--- config.mk ---
export PLATFORM = ihp-sg13g2
export DESIGN_NAME = csr_sequencer_flat
export DESIGN_NICKNAME = d
export VERILOG_FILES = /design/src/rtl/csr_pkg.sv /design/src/rtl/csr_sequencer_if.sv /design/src/rtl/csr_rmw_alu.sv /design/src/rtl/csr_sequencer.sv /design/src/flat_wrapper.sv
export SDC_FILE = /design/constraint.sdc
export NUM_CORES = 1
export LEC_CHECK = 0
export BUFFER_PORTS_ARGS = -buffer_cell sg13g2_buf_2
export CORE_AREA = 35 35 217 220
export CTS_CLUSTER_DIAMETER = 120
export DETAILED_ROUTE_END_ITERATION = 10
export DIE_AREA = 0 0 252 255
export PLACE_DENSITY_LB_ADDON = 0.15
export SYNTH_ARGS = -nofsm -noshare
export SYNTH_HDL_FRONTEND = slang
export SYNTH_SLANG_ARGS = --single-unit
export TNS_END_PERCENT = 1
--- constraint.sdc ---
create_clock -name clk -period 1.09 [get_ports clk]
set_input_delay 0.1635 -clock clk [delete_from_list [all_inputs] [get_ports clk]]
set_output_delay 0.1635 -clock clk [all_outputs]
set_load 0.01 [all_outputs]
--- src/rtl/csr_pkg.sv ---
// Shared definitions for the machine-mode CSR sequencer: CSR addresses,
// mstatus bit positions, instruction op encoding and sequencer states.
package csr_pkg;

  localparam logic [11:0] CSR_MSTATUS  = 12'h300;
  localparam logic [11:0] CSR_MIE      = 12'h304;
  localparam logic [11:0] CSR_MTVEC    = 12'h305;
  localparam logic [11:0] CSR_MSCRATCH = 12'h340;
  localparam logic [11:0] CSR_MEPC     = 12'h341;
  localparam logic [11:0] CSR_MCAUSE   = 12'h342;
  localparam logic [11:0] CSR_MTVAL    = 12'h343;
  localparam logic [11:0] CSR_MIP      = 12'h344;
  localparam logic [11:0] CSR_MHARTID  = 12'hF14;

  localparam int unsigned MSTATUS_MIE  = 3;
  localparam int unsigned MSTATUS_MPIE = 7;

  typedef enum logic [1:0] {
    CSR_OP_NONE = 2'b00,
    CSR_OP_RW   = 2'b01,
    CSR_OP_RS   = 2'b10,
    CSR_OP_RC   = 2'b11
  } csr_op_t;

  typedef enum logic [2:0] {
    ST_IDLE,
    ST_CSR_RMW,
    ST_TRAP_MEPC,
    ST_TRAP_MCAUSE,
    ST_TRAP_MSTATUS,
    ST_TRAP_VECTOR,
    ST_MRET_MSTATUS,
    ST_MRET_EPC
  } state_t;

  function automatic logic [31:0] align_pc(input logic [31:0] pc);
    return {pc[31:2], 2'b00};
  endfunction

endpackage

--- src/rtl/csr_sequencer_if.sv ---
// Requester and CSR-file signals of the sequencer; the sequencer uses the
// slave view, the pipeline/CSR-file side uses the master view.
interface csr_sequencer_if #(
  parameter int unsigned ADDRESS_WIDTH = 12,
  parameter int unsigned DATA_WIDTH    = 32
);
  logic                     req_ready;
  logic                     csr_valid;
  logic [1:0]               csr_op;
  logic [ADDRESS_WIDTH-1:0] csr_address;
  logic [DATA_WIDTH-1:0]    csr_operand;
  logic                     csr_resp_valid;
  logic [DATA_WIDTH-1:0]    csr_rd_value;
  logic                     csr_illegal;
  logic                     trap_valid;
  logic                     trap_interrupt;
  logic [DATA_WIDTH-2:0]    trap_cause;
  logic [DATA_WIDTH-1:0]    trap_pc;
  logic                     mret_valid;
  logic                     redirect_valid;
  logic [DATA_WIDTH-1:0]    redirect_pc;
  logic [ADDRESS_WIDTH-1:0] file_address;
  logic [DATA_WIDTH-1:0]    file_read_value;
  logic [DATA_WIDTH-1:0]    file_write_value;
  logic                     file_write_enable;

  modport master (
    input  req_ready, csr_resp_valid, csr_rd_value, csr_illegal,
           redirect_valid, redirect_pc, file_address, file_write_value,
           file_write_enable,
    output csr_valid, csr_op, csr_address, csr_operand, trap_valid,
           trap_interrupt, trap_cause, trap_pc, mret_valid, file_read_value
  );

  modport slave (
    output req_ready, csr_resp_valid, csr_rd_value, csr_illegal,
           redirect_valid, redirect_pc, file_address, file_write_value,
           file_write_enable,
    input  csr_valid, csr_op, csr_address, csr_operand, trap_valid,
           trap_interrupt, trap_cause, trap_pc, mret_valid, file_read_value
  );
endinterface

--- src/rtl/csr_rmw_alu.sv ---
// Combinational CSRRW/CSRRS/CSRRC new-value computation with write
// suppression (RS/RC with zero operand) and read-only address detection.
module csr_rmw_alu
  import csr_pkg::*;
#(
  parameter int unsigned DATA_WIDTH = 32
) (
  input  csr_op_t               op,
  input  logic [1:0]            address_top,
  input  logic [DATA_WIDTH-1:0] old_value,
  input  logic [DATA_WIDTH-1:0] operand,
  output logic [DATA_WIDTH-1:0] new_value,
  output logic                  write,
  output logic                  illegal
);
  logic suppress;
  logic read_only;

  always_comb begin
    new_value = old_value | operand;
    case (op)
      CSR_OP_RW: new_value = operand;
      CSR_OP_RC: new_value = old_value & ~operand;
      default:   new_value = old_value | operand;
    endcase
  end

  assign suppress  = (op != CSR_OP_RW) && (operand == '0);
  assign read_only = (address_top == 2'b11);
  assign write     = !suppress && !read_only;
  assign illegal   = !suppress && read_only;
endmodule

--- src/rtl/csr_sequencer.sv ---
// Arbitrates CSR instructions, trap entry and MRET onto the single CSR-file
// port; trap/MRET run fixed multi-cycle sequences ending in a PC redirect.
module csr_sequencer
  import csr_pkg::*;
#(
  parameter int unsigned ADDRESS_WIDTH = 12,
  parameter int unsigned DATA_WIDTH    = 32
) (
  input logic            clk,
  input logic            reset_n,
  csr_sequencer_if.slave bus
);
  state_t                state;
  csr_op_t               op_q;
  logic [DATA_WIDTH-1:0] operand_q;
  logic [DATA_WIDTH-1:0] pc_q;
  logic                  interrupt_q;
  logic [DATA_WIDTH-2:0] cause_q;

  logic [DATA_WIDTH-1:0] alu_value;
  logic                  alu_write;
  logic                  alu_illegal;
  logic [DATA_WIDTH-1:0] mstatus_trap;
  logic [DATA_WIDTH-1:0] mstatus_mret;
  logic [DATA_WIDTH-1:0] write_value;
  logic                  write_enable;

  csr_rmw_alu #(.DATA_WIDTH(DATA_WIDTH)) u_alu (
    .op          (op_q),
    .address_top (bus.file_address[ADDRESS_WIDTH-1 -: 2]),
    .old_value   (bus.file_read_value),
    .operand     (operand_q),
    .new_value   (alu_value),
    .write       (alu_write),
    .illegal     (alu_illegal)
  );

  assign bus.req_ready = (state == ST_IDLE);

  always_comb begin
    mstatus_trap               = bus.file_read_value;
    mstatus_trap[MSTATUS_MPIE] = bus.file_read_value[MSTATUS_MIE];
    mstatus_trap[MSTATUS_MIE]  = 1'b0;
    mstatus_mret               = bus.file_read_value;
    mstatus_mret[MSTATUS_MIE]  = bus.file_read_value[MSTATUS_MPIE];
    mstatus_mret[MSTATUS_MPIE] = 1'b1;
  end

  // Write data depends on the same-cycle file read, so the strobe and data
  // are decoded from the registered state rather than registered themselves.
  always_comb begin
    write_enable = 1'b0;
    write_value  = '0;
    case (state)
      ST_CSR_RMW: begin
        write_enable = alu_write;
        write_value  = alu_value;
      end
      ST_TRAP_MEPC: begin
        write_enable = 1'b1;
        write_value  = pc_q;
      end
      ST_TRAP_MCAUSE: begin
        write_enable = 1'b1;
        write_value  = {interrupt_q, cause_q};
      end
      ST_TRAP_MSTATUS: begin
        write_enable = 1'b1;
        write_value  = mstatus_trap;
      end
      ST_MRET_MSTATUS: begin
        write_enable = 1'b1;
        write_value  = mstatus_mret;
      end
      default: ;
    endcase
  end

  // Reset held mid-sequence must block the pending write at the reset edge.
  assign bus.file_write_enable = write_enable & reset_n;
  assign bus.file_write_value  = write_value;

  always_ff @(posedge clk) begin
    if (!reset_n) begin
      state              <= ST_IDLE;
      bus.csr_resp_valid <= 1'b0;
      bus.csr_illegal    <= 1'b0;
      bus.csr_rd_value   <= '0;
      bus.redirect_valid <= 1'b0;
      bus.redirect_pc    <= '0;
      bus.file_address   <= '0;
      op_q               <= CSR_OP_NONE;
      operand_q          <= '0;
      pc_q               <= '0;
      interrupt_q        <= 1'b0;
      cause_q            <= '0;
    end else begin
      bus.csr_resp_valid <= 1'b0;
      bus.csr_illegal    <= 1'b0;
      bus.redirect_valid <= 1'b0;
      case (state)
        ST_IDLE: begin
          if (bus.trap_valid) begin
            pc_q             <= align_pc(bus.trap_pc);
            interrupt_q      <= bus.trap_interrupt;
            cause_q          <= bus.trap_cause;
            bus.file_address <= CSR_MEPC;
            state            <= ST_TRAP_MEPC;
          end else if (bus.mret_valid) begin
            bus.file_address <= CSR_MSTATUS;
            state            <= ST_MRET_MSTATUS;
          end else if (bus.csr_valid) begin
            op_q             <= csr_op_t'(bus.csr_op);
            operand_q        <= bus.csr_operand;
            bus.file_address <= bus.csr_address;
            state            <= ST_CSR_RMW;
          end
        end
        ST_CSR_RMW: begin
          bus.csr_rd_value   <= bus.file_read_value;
          bus.csr_resp_valid <= 1'b1;
          bus.csr_illegal    <= alu_illegal;
          state              <= ST_IDLE;
        end
        ST_TRAP_MEPC: begin
          bus.file_address <= CSR_MCAUSE;
          state            <= ST_TRAP_MCAUSE;
        end
        ST_TRAP_MCAUSE: begin
          bus.file_address <= CSR_MSTATUS;
          state            <= ST_TRAP_MSTATUS;
        end
        ST_TRAP_MSTATUS: begin
          bus.file_address <= CSR_MTVEC;
          state            <= ST_TRAP_VECTOR;
        end
        ST_MRET_MSTATUS: begin
          bus.file_address <= CSR_MEPC;
          state            <= ST_MRET_EPC;
        end
        ST_TRAP_VECTOR, ST_MRET_EPC: begin
          bus.redirect_valid <= 1'b1;
          bus.redirect_pc    <= align_pc(bus.file_read_value);
          state              <= ST_IDLE;
        end
        default: state <= ST_IDLE;
      endcase
    end
  end
endmodule

--- src/flat_wrapper.sv ---
// flat-port wrapper written by rule: the top's interface ports become plain ports
module csr_sequencer_flat import csr_pkg::*;
#(
  parameter int unsigned ADDRESS_WIDTH = 12,
  parameter int unsigned DATA_WIDTH    = 32
)
  (clk, reset_n, bus_req_ready, bus_csr_resp_valid, bus_csr_rd_value, bus_csr_illegal, bus_redirect_valid, bus_redirect_pc, bus_file_address, bus_file_write_value, bus_file_write_enable, bus_csr_valid, bus_csr_op, bus_csr_address, bus_csr_operand, bus_trap_valid, bus_trap_interrupt, bus_trap_cause, bus_trap_pc, bus_mret_valid, bus_file_read_value);
  csr_sequencer_if #(.ADDRESS_WIDTH(ADDRESS_WIDTH), .DATA_WIDTH(DATA_WIDTH)) bus_i ();
  input logic clk;
  input logic reset_n;
  output wire logic [$bits(bus_i.req_ready)-1:0] bus_req_ready;
  output wire logic [$bits(bus_i.csr_resp_valid)-1:0] bus_csr_resp_valid;
  output wire logic [$bits(bus_i.csr_rd_value)-1:0] bus_csr_rd_value;
  output wire logic [$bits(bus_i.csr_illegal)-1:0] bus_csr_illegal;
  output wire logic [$bits(bus_i.redirect_valid)-1:0] bus_redirect_valid;
  output wire logic [$bits(bus_i.redirect_pc)-1:0] bus_redirect_pc;
  output wire logic [$bits(bus_i.file_address)-1:0] bus_file_address;
  output wire logic [$bits(bus_i.file_write_value)-1:0] bus_file_write_value;
  output wire logic [$bits(bus_i.file_write_enable)-1:0] bus_file_write_enable;
  input wire logic [$bits(bus_i.csr_valid)-1:0] bus_csr_valid;
  input wire logic [$bits(bus_i.csr_op)-1:0] bus_csr_op;
  input wire logic [$bits(bus_i.csr_address)-1:0] bus_csr_address;
  input wire logic [$bits(bus_i.csr_operand)-1:0] bus_csr_operand;
  input wire logic [$bits(bus_i.trap_valid)-1:0] bus_trap_valid;
  input wire logic [$bits(bus_i.trap_interrupt)-1:0] bus_trap_interrupt;
  input wire logic [$bits(bus_i.trap_cause)-1:0] bus_trap_cause;
  input wire logic [$bits(bus_i.trap_pc)-1:0] bus_trap_pc;
  input wire logic [$bits(bus_i.mret_valid)-1:0] bus_mret_valid;
  input wire logic [$bits(bus_i.file_read_value)-1:0] bus_file_read_value;
  assign bus_req_ready = bus_i.req_ready;
  assign bus_csr_resp_valid = bus_i.csr_resp_valid;
  assign bus_csr_rd_value = bus_i.csr_rd_value;
  assign bus_csr_illegal = bus_i.csr_illegal;
  assign bus_redirect_valid = bus_i.redirect_valid;
  assign bus_redirect_pc = bus_i.redirect_pc;
  assign bus_file_address = bus_i.file_address;
  assign bus_file_write_value = bus_i.file_write_value;
  assign bus_file_write_enable = bus_i.file_write_enable;
  assign bus_i.csr_valid = bus_csr_valid;
  assign bus_i.csr_op = bus_csr_op;
  assign bus_i.csr_address = bus_csr_address;
  assign bus_i.csr_operand = bus_csr_operand;
  assign bus_i.trap_valid = bus_trap_valid;
  assign bus_i.trap_interrupt = bus_trap_interrupt;
  assign bus_i.trap_cause = bus_trap_cause;
  assign bus_i.trap_pc = bus_trap_pc;
  assign bus_i.mret_valid = bus_mret_valid;
  assign bus_i.file_read_value = bus_file_read_value;
  csr_sequencer #(.ADDRESS_WIDTH(ADDRESS_WIDTH), .DATA_WIDTH(DATA_WIDTH)) u_core (.clk(clk), .reset_n(reset_n), .bus(bus_i));
endmodule
### Word level (Yosys, flattened, before mapping)

Index checks and enable logic that the tools add are counted.

* register bits after elaboration: 176
* output and inout port bits: 113
* input bits: 147
* word-level logic and storage cells: 58

* bitwise operators: 6
* mux-type cells: 13
* reductions and logical operators: 15
* equal/unequal tests: 12

Operators by type and width (number)
* one-hot mux 32 bit (5 select lines): 1
* one-hot mux 32 bit (2 select lines): 1
* one-hot mux 12 bit (5 select lines): 1
* two-way mux 12 bit: 3
* AND 32 bit: 1
* logical NOT 32 bit: 1
* NOT 32 bit: 1
* bitwise OR 32 bit: 1
* one-hot mux 3 bit (6 select lines): 1
* == test 3 bit (second input constant): 4
* two-way mux 3 bit: 3
* == test 3 x 2 -> 1 bit (second input constant): 2
* AND reduction 2 bit: 3
* nonzero test 5 bit: 1
* == test 2 bit (second input constant): 2
* inequality test 4 x 1 -> 1 bit (second input constant): 1
* AND reduction 4 bit: 1
* OR reduction 4 bit: 1
* == test 3 x 1 -> 1 bit (second input constant): 1
* logical AND 1 bit: 3
* logical NOT 3 bit: 1
* OR reduction 3 bit: 1
* == test 2 x 1 -> 1 bit (second input constant): 1
* logical NOT 1 bit: 2
* other kinds (6): 8

### Depth between registers and ports, before layout

Gate-level depths: netlist of run 1.

* word-level depth: 6
* mapped depth: 8
* gate-level depth less buffers: 4

### By module

Synthesis of run 1 repeated with hierarchy kept, for this count alone.

* cells, all modules: 1034
* area total of the unflattened synthesis: 17016.0 µm²

Modules (own cells, without submodules)
* csr_sequencer: cells an instance 914, area each 15744.1 µm², seq. area each 8622.0 µm², instances 1
* csr_rmw_alu: cells an instance 120, area each 1271.9 µm², seq. area each 0.0 µm², instances 1

### Worst setup path after synthesis of run 1

No wires, ideal clock.

* path kind: flip-flop to output port
* start: register u_core.operand_q[3]
* end: output port bus_file_write_enable
* data arrival time: 0.846 ns
* path slack: 0.081 ns
* data required time: 0.927 ns
* path buffers: 0
* stages on the path, launching flop included: 5
* cells stage by stage: dfrbpq_1 > nor4_1 > nand4_1 > nor4_1 > a221oi_1

* longest elaborated chain between the ends: 6

Ends and longest elaborated chain
* start, declared: RTL line csr_sequencer.sv:15 `logic [DATA_WIDTH-1:0] operand_q;`
* start signal, assigned: RTL line csr_sequencer.sv:114 `operand_q <= bus.csr_operand;`
* logical NOT 32 bit: RTL line csr_rmw_alu.sv:28 `assign suppress = (op != CSR_OP_RW) && (operand == '0);`
* logical AND 1 bit: RTL line csr_rmw_alu.sv:28
* logical NOT 1 bit: RTL line csr_rmw_alu.sv:30 `assign write = !suppress && !read_only;`
* logical AND 1 bit: RTL line csr_rmw_alu.sv:30
* one-hot mux 1 bit (2 select lines): RTL line csr_sequencer.sv:54 `case (state)`
* AND 1 bit: RTL line csr_sequencer.sv:80 `assign bus.file_write_enable = write_enable & reset_n;`
* end, declared: RTL line flat_wrapper.sv:19 `output wire logic [$bits(bus_i.file_write_enable)-1:0] bus_file_write_enable;`

Every way passes these cells.

### Final worst setup path of run 1

* start: register u_core.state[1]
* end: output port bus_file_write_value[13]

* longest elaborated chain between the ends: 2
* elaborated cells on any way between the ends: 6
* those cells by class: eq/ne (5); mux (1)

Ends and longest elaborated chain
* start, declared: RTL line csr_sequencer.sv:13 `state_t state;`
* start signal, assigned: RTL line csr_sequencer.sv:85 `state <= ST_IDLE;`
* start signal, assigned: RTL line csr_sequencer.sv:108 `state <= ST_TRAP_MEPC;`
* start signal, assigned: RTL line csr_sequencer.sv:111 `state <= ST_MRET_MSTATUS;`
* == test 3 bit (tied with other cells): RTL line csr_sequencer.sv:54
* one-hot mux 32 bit (5 select lines) *: RTL line csr_sequencer.sv:54
* end, declared: RTL line flat_wrapper.sv:18 `output wire logic [$bits(bus_i.file_write_value)-1:0] bus_file_write_value;`

Every way passes the cells marked *; elsewhere a longest branch is shown, timed or not.

==> reports/results.tsv, run 1 <==
stage	metric	value	unit
cells_and_area	footprint of the multi-input gates	6670	µm²
timing	clock period minus worst slack	1.55	ns
critical_path	CP max FO	8	
synth	syn avg cell area	16.6	µm²
timing	period utilization	142	%
clocking	Worst-path clk slew	0.03	ns
global_route	total gr overflow	0	
cells_and_area	fraction of layout instances using a drive strength above 1	26.1	%
clocking	CTS tree	done	
placed_design	I/O Buffers	255	
clocking	worst skew pair latency	0.37	ns
floorplan	x dimension of the die	252	µm
timing	Rel. slew slack	92.5	%
power	pwr dens	763	nW/µm²
power	Clk pwr share	34.8	%
synth	Syn Inst Count	984	
synth	Synth area leader	dfrbpq_1	
power	Max IR drop VDD	0.0197	V
floorplan	Initial Util	49.5	%
drt	first-pass iteration count of the detailed router	4	
power	Pint	0.0151	W
floorplan	Tapcells	0	
floorplan	# rows	48	
timing	Final Worst Setup Slack	-0.461	ns
critical_path	r2r setup slk	-0.39	ns
drt	drt total wl	50.2	mm
drt	Via Count	9347	
global_route	largest net degree at the start of global routing	17	
placed_design	placed cell area	21100	µm²
timing	max-fanout violation count	1	
floorplan	Core Region	33000	µm²
timing	worst slew pin tran	0.187	ns
power	Switching Power	0.00379	W
critical_path	critical path data required time	0.93	ns
timing	Fin Clk Skew	0.00994	ns
clocking	Root Buffer	buf_8	
critical_path	Crit path arrival time	1.39	ns
critical_path	crit path launch type	flip-flop	
power	Sw Ratio	20.0	%
cells_and_area	Nets	1837	
clocking	Num CTS Buffers	49	
clocking	Sink Count	176	
synth	Most used DFF post-synth	dfrbpq_1	
cells_and_area	Finished Cell Area	24700	µm²
critical_path	Critical R2R Capture	u_core.bus.csr_illegal	
global_route	vias in the first global route	9452	
drt	drt drc	0	
synth	commonest cells in the netlist	nand2_1, dfrbpq_1, a21oi_1	
hold_path	Min-Delay Path Class	in2reg	
timing	RSZ-0062 raised after global routing	yes	
clocking	H-tree depth	5	
synth	Synth cell types	32	
power	Seq pwr share	49.5	%
drt	remaining antenna violation count	0	
cells_and_area	FF/Latch Area	8630	µm²
placed_design	DP HPWL	39.8	mm
global_route	global-route wire length before repair	72.5	mm
run_status	status	finished with violations	
timing	Slew Limit Fails	0	
synth	YS warnings	1	
run_status	failing checks	max-fanout violations, negative setup slack	
placed_design	Cells after DPL	1529	
synth	most frequent cell after synthesis	nand2_1	
hold_path	Worst Hold Launch	bus_file_read_value[4]	
cells_and_area	Post-Layout Cell Count	1704	
critical_path	crit path kind	reg2out	
cells_and_area	fillcell total	1462	
flow_run	max_cap viols	0	
synth	Synth area leaders	dfrbpq_1, nand2_1, a21oi_1	
timing	f_max	645	MHz
floorplan	die area	64300	µm²
synth	Synth Register Bits	176	
floorplan	Chip Height	255	µm
critical_path	CP Capture Type	output pin	
synth	Seq/Total Area, Yosys	52.8	%
placed_design	Final Wtd Congestion	0.572	
synth	Yosys top cell area share	52.8	%
power	total leakage power	716	nW
cells_and_area	ant diodes	0	
drt	Via density	5.49	
timing	minimum hold slack	0.0203	ns
timing	Setup violations, final	83	
critical_path	Setup crit end	bus_file_write_value[13]	
critical_path	reg2reg start	u_core.operand_q[30]	
drt	routed len/inst	29.4	µm
timing	Final Hold Fails	0	
global_route	total track usage	10.0	%
critical_path	Crit. Startpoint	u_core.state[1]	
floorplan	num ports	260	
drt	drt initial violations	605	
synth	Cell Area, Synth	16300	µm²
clocking	Clock Tree Buf Depth	3	
global_route	initial antenna violation count	0	
power	Logic pwr share	15.6	%
cells_and_area	Area Overhead vs Synth	51.5	%
critical_path	R2R cell count	12	
==> kinds of logic after synthesis <==
| group | after synthesis | synth area share (%) |
|---|---|---|
| compound gates | 213 | 12.2 |
| xor+xnor | 2 | 0.178 |
| buf+inv | 108 | 7.36 |
| flops | 176 | 52.8 |
| mux | 35 | 3.89 |
| other cells | 2 | 0.0889 |
| simple gates | 448 | 23.5 |
==> registers in the layout, indices dropped and copies added (netlist names) <==
| register | count |
|---|---|
| u_core.bus.csr_rd_value | 32 |
| u_core.operand_q | 32 |
| u_core.cause_q | 31 |
| u_core.bus.redirect_pc | 30 |
| u_core.pc_q | 30 |
| u_core.bus.file_address | 12 |
| u_core.state | 3 |
| u_core.op_q | 2 |
| u_core.bus.csr_illegal | 1 |
| u_core.bus.csr_resp_valid | 1 |
| u_core.bus.redirect_valid | 1 |
| u_core.interrupt_q | 1 |
==> metal layers <==
layer	track usage (%)	wire length, µm	vias to the layer above
Metal2	25.0	26700	4274
Metal1	-	-	4823
Metal4	0.498	1860	0
Metal5	0	0	-
Metal3	15.5	21600	250
==> worst min-delay path by stage <==
stage                                      end  depth (start not counted)
floorplan           u_core.bus.file_address[3]                          2
global placement               u_core.pc_q[26]                          2
detailed placement  u_core.bus.file_address[4]                          2
CTS                 u_core.bus.csr_rd_value[4]                          3
global route         u_core.bus.redirect_pc[4]                          3
finish               u_core.bus.redirect_pc[4]                          3
==> worst max-delay path: stages, from the launching register on <==
cell and delay [ns]:
dfrbpq_2 0.19, or2_1 0.14, buf_2 0.10, nor3_2 0.15
buf_2 0.14, buf_8 0.09, nand2_1 0.05, nand3_1 0.04
buf_2 0.11
==> power groups by stage <==
stage / Combinational (W) / Clock, W / Sequential [W]
2_1_floorplan: 0.00130 / 0 / 0.00943
6_report: 0.00295 / 0.00658 / 0.00936
3_3_place_gp: 0.00248 / 0 / 0.00941
4_1_cts: 0.00287 / 0.00661 / 0.00936
5_1_grt: 0.00320 / 0.00692 / 0.00938
3_5_place_dp: 0.00251 / 0 / 0.00943
==> cell type report <==
class,count,area share [%]
Inverter,7,0.161
Sequential cell,176,34.9
Clock buffer,49,6.08
Clock inverter,16,0.352
Multi-Input combinational cell,698,27.0
Timing Repair Buffer,580,26.4
Tie cell,178,5.22
==> metrics by stage <==
stage	setup slack (ns)	util (%)	total power, W	setup TNS (ns)
after global placement	-0.254	63.9	0.0119	-6.59
final	-0.461	75.0	0.0189	-15.55
after global routing	-0.572	75.0	0.0195	-29.36
after CTS	-0.472	74.5	0.0188	-16.98
after detailed placement	-0.196	63.9	0.0119	-10.66
after floorplan	0.0808	-	0.0107	0
==> layout by cell type, fill, tap and decap left out, drive strengths merged, types with 35 or more instances in the layout <==
| cell type | instances |
|---|---|
| a21oi | 132 |
| and2 | 35 |
| buf | 526 |
| dfrbpq | 176 |
| dlygate4sd3 | 103 |
| mux2 | 35 |
| nand2 | 199 |
| nand3 | 131 |
| nor4 | 41 |
| o21ai | 47 |
| tiehi | 176 |
==> what timing repair did <==
item                                    4_1_cts  5_1_grt
pin swaps                                    21       17
endpoints found under the hold margin       123        3
hold buffers                                101        2
endpoints found under the setup margin      170      179
setup buffers                                11        0
resized for setup                            37       26
Note: power is estimated with default switching activity, not from simulation.
==> inputs of run 2 (changes only) <==
Settings changed: CELL_PAD_IN_SITES_DETAIL_PLACEMENT set to 0, CELL_PAD_IN_SITES_GLOBAL_PLACEMENT set to 1, CORE_AREA 35 35 217 220 to 35 35 234 237, DIE_AREA 0 0 252 255 to 0 0 269 272.
==> run 2 against run 1 <==
  * The run still ends with max-fanout violations, negative setup slack unresolved
  * Non-clock buffer count decreased by 10
  * Fmax increased by 0.22%
  * Critical path depth decreased by 2
  * Critical path type unchanged
  * Sequential share of layout area increased by 0.12 points
==> reports/results.tsv, run 2 (synthesized netlist as in run 1, its figures left out) <==
stage	metric	value	unit	change
critical_path	Crit path arrival time	1.38	ns	about the same
drt	drt drc	0		unchanged
floorplan	num ports	260		unchanged
timing	clock period minus worst slack	1.55	ns	-0.00342 ns
clocking	post-CTS setup buffer count	0		-11
floorplan	die area	73200	µm²	+14%
drt	drt initial violations	390		-36%
critical_path	CP max FO	2		-6
cells_and_area	commonest non-fill, non-tap cell in the layout	buf_2		
global_route	vias in the first global route	9415		-0.39%
global_route	total track usage	8.88	%	-1.1 points
drt	remaining antenna violation count	0		unchanged
drt	first-pass iteration count of the detailed router	5		+1
timing	max-fanout violation count	1		unchanged
timing	Slew Limit Fails	0		unchanged
timing	Fin Clk Skew	0.00597	ns	-0.00398 ns
critical_path	r2r setup slk	-0.04	ns	+0.35 ns
cells_and_area	fraction of layout instances using a drive strength above 1	26.4	%	+0.39 points
cells_and_area	Nets	1827		-0.54%
clocking	Root Buffer	buf_8		
clocking	Num CTS Buffers	49		unchanged
drt	drt total wl	50.7	mm	+1.1%
timing	Final Hold Fails	0		unchanged
drt	Via Count	9053		-3.1%
cells_and_area	Largest regs	u_core.bus.csr_rd_value x32, u_core.operand_q x32, u_core.cause_q x31		
timing	Rel. slew slack	92.1	%	-0.46 points
cells_and_area	fillcell total	2077		+42%
drt	Metal4 WL	913	µm	-51%
placed_design	Final Wtd Congestion	0.550		-3.9%
global_route	initial antenna violation count	0		unchanged
critical_path	Critical R2R Capture	u_core.operand_q[20]		
cells_and_area	ant diodes	0		unchanged
timing	RSZ-0062 raised after global routing	yes		
placed_design	Cells after DPL	1531		+0.13%
drt	Metal3 wire length	23.3	mm	+7.8%
critical_path	reg2reg start	u_core.state[1]		
clocking	Worst-path clk slew	0.03	ns	about the same
critical_path	critical path data required time	0.93	ns	about the same
power	Max IR drop VDD	0.0229	V	+16%
floorplan	Tapcells	0		unchanged
cells_and_area	Post-Layout Cell Count	1694		-0.59%
floorplan	Initial Util	41.8	%	-7.7 points
global_route	total gr overflow	0		unchanged
clocking	worst skew pair latency	0.38	ns	about the same
timing	Final Worst Setup Slack	-0.457	ns	+0.00342 ns
critical_path	R2R cell count	7		-5
hold_path	Worst Hold End	u_core.bus.redirect_pc[14]		
timing	worst slew pin tran	0.199	ns	+0.0115 ns
critical_path	crit path launch type	flip-flop		
timing	f_max	646	MHz	+0.22%
clocking	Clock Tree Buf Depth	3		unchanged
placed_design	I/O Buffers	255		unchanged
hold_path	worst hold stages	3		unchanged
timing	period utilization	142	%	-0.31 points
hold_path	Worst Hold Launch	bus_file_read_value[14]		
critical_path	CP Capture Type	output pin		
clocking	H-tree depth	5		unchanged
drt	DRT Metal2 WL	26.5	mm	-0.77%
placed_design	DP HPWL	40.9	mm	+2.6%
clocking	CTS tree	done		
cells_and_area	Area Overhead vs Synth	50.9	%	
run_status	failing checks	max-fanout violations, negative setup slack		
drt	Via density	5.34		-2.6%
floorplan	x dimension of the die	269	µm	+6.7%
placed_design	DP Worst Slack	-0.238	ns	-0.0412 ns
floorplan	Chip Height	272	µm	+6.7%
power	pwr dens	763	nW/µm²	about the same
floorplan	# rows	52		+8.3%
global_route	global-route wire length before repair	72.3	mm	-0.31%
drt	routed len/inst	29.9	µm	+1.7%
global_route	largest net degree at the start of global routing	17		unchanged
clocking	Sink Count	176		unchanged
hold_path	Min-Delay Path Class	in2reg		
flow_run	max_cap viols	0		unchanged
floorplan	Core Region	39100	µm²	+18%
timing	Setup violations, final	97		+17%
critical_path	crit path kind	reg2out		
power	total leakage power	1070	nW	+50%
cells_and_area	Util after Layout	63.1	%	-12 points
run_status	status	finished with violations		
cells_and_area	most frequent cells in the layout	buf_2, nand2_1, tiehi		
==> run 2: cell count changes in the layout (fill, tap and decap cells not counted), moves of 3 or more <==
cell / previous run / this run
nand2_2: 5 / 2
buf_1: 117 / 101
nand2_1: 194 / 197
dlygate4sd3_1: 103 / 100
buf_2: 296 / 306
==> run 2: worst max-delay path: stages (launching register included) <==
cell and delay, ns:
dfrbpq_2 0.18, nor4_2 0.17, nand3_1 0.21, nor4_2 0.13
buf_2 0.11, a221oi_1 0.08, buf_2 0.12
==> run 2: timing repair <==
item	CTS	global route
hold endpoints to repair	122	1
resized for setup	21	25
pin swaps	10	19
endpoints found under the setup margin	162	195
hold buffers	99	1
==> run 2: report_power, final <==
part | switching (W) | internal, W | total, W
logic | 0.00145 | 0.00143 | 0.00288
registers | 0.000120 | 0.00923 | 0.00935
clock network | 0.00219 | 0.00440 | 0.00659
total | 0.00376 | 0.0151 | 0.0188
==> run 2: worst max path at each step <==
stage	endpoint	from
CTS	bus_file_write_enable	u_core.operand_q[23]
floorplan	bus_file_write_enable	u_core.operand_q[3]
detailed placement	bus_file_write_enable	u_core.operand_q[7]
finish	bus_file_write_enable	u_core.operand_q[23]
global route	bus_file_write_enable	u_core.operand_q[23]
global placement	bus_file_write_enable	u_core.operand_q[3]
==> run 2: final cells by class <==
class,count,area [µm²],area share (%)
Multi-Input combinational cell,698,6650,27.0
Sequential cell,176,8630,35.0
Tie cell,178,1290,5.24
Clock buffer,49,1500,6.10
Clock inverter,16,87.1,0.353
Inverter,7,38.1,0.155
Timing Repair Buffer,570,6450,26.2
==> run 2: per-layer routing <==
metal	part of all wire (%)	GRT usage [%]
Metal4	1.8	0.192
Metal2	52	21.4
Metal3	46	14.6
Metal5	0	0
==> run 2: per-stage QoR <==
stage | hold slack (ns) | setup TNS [ns] | cell area [µm²] | total power, W
floorplan | 0.262 | 0 | 17600 | 0.0107
global placement | 0.282 | -6.38 | 21200 | 0.0120
detailed placement | 0.286 | -6.41 | 21200 | 0.0120
CTS | 0.00156 | -17.57 | 24500 | 0.0188
global route | 0.00340 | -26.71 | 24700 | 0.0195
finish | 0.0243 | -14.83 | 24700 | 0.0188
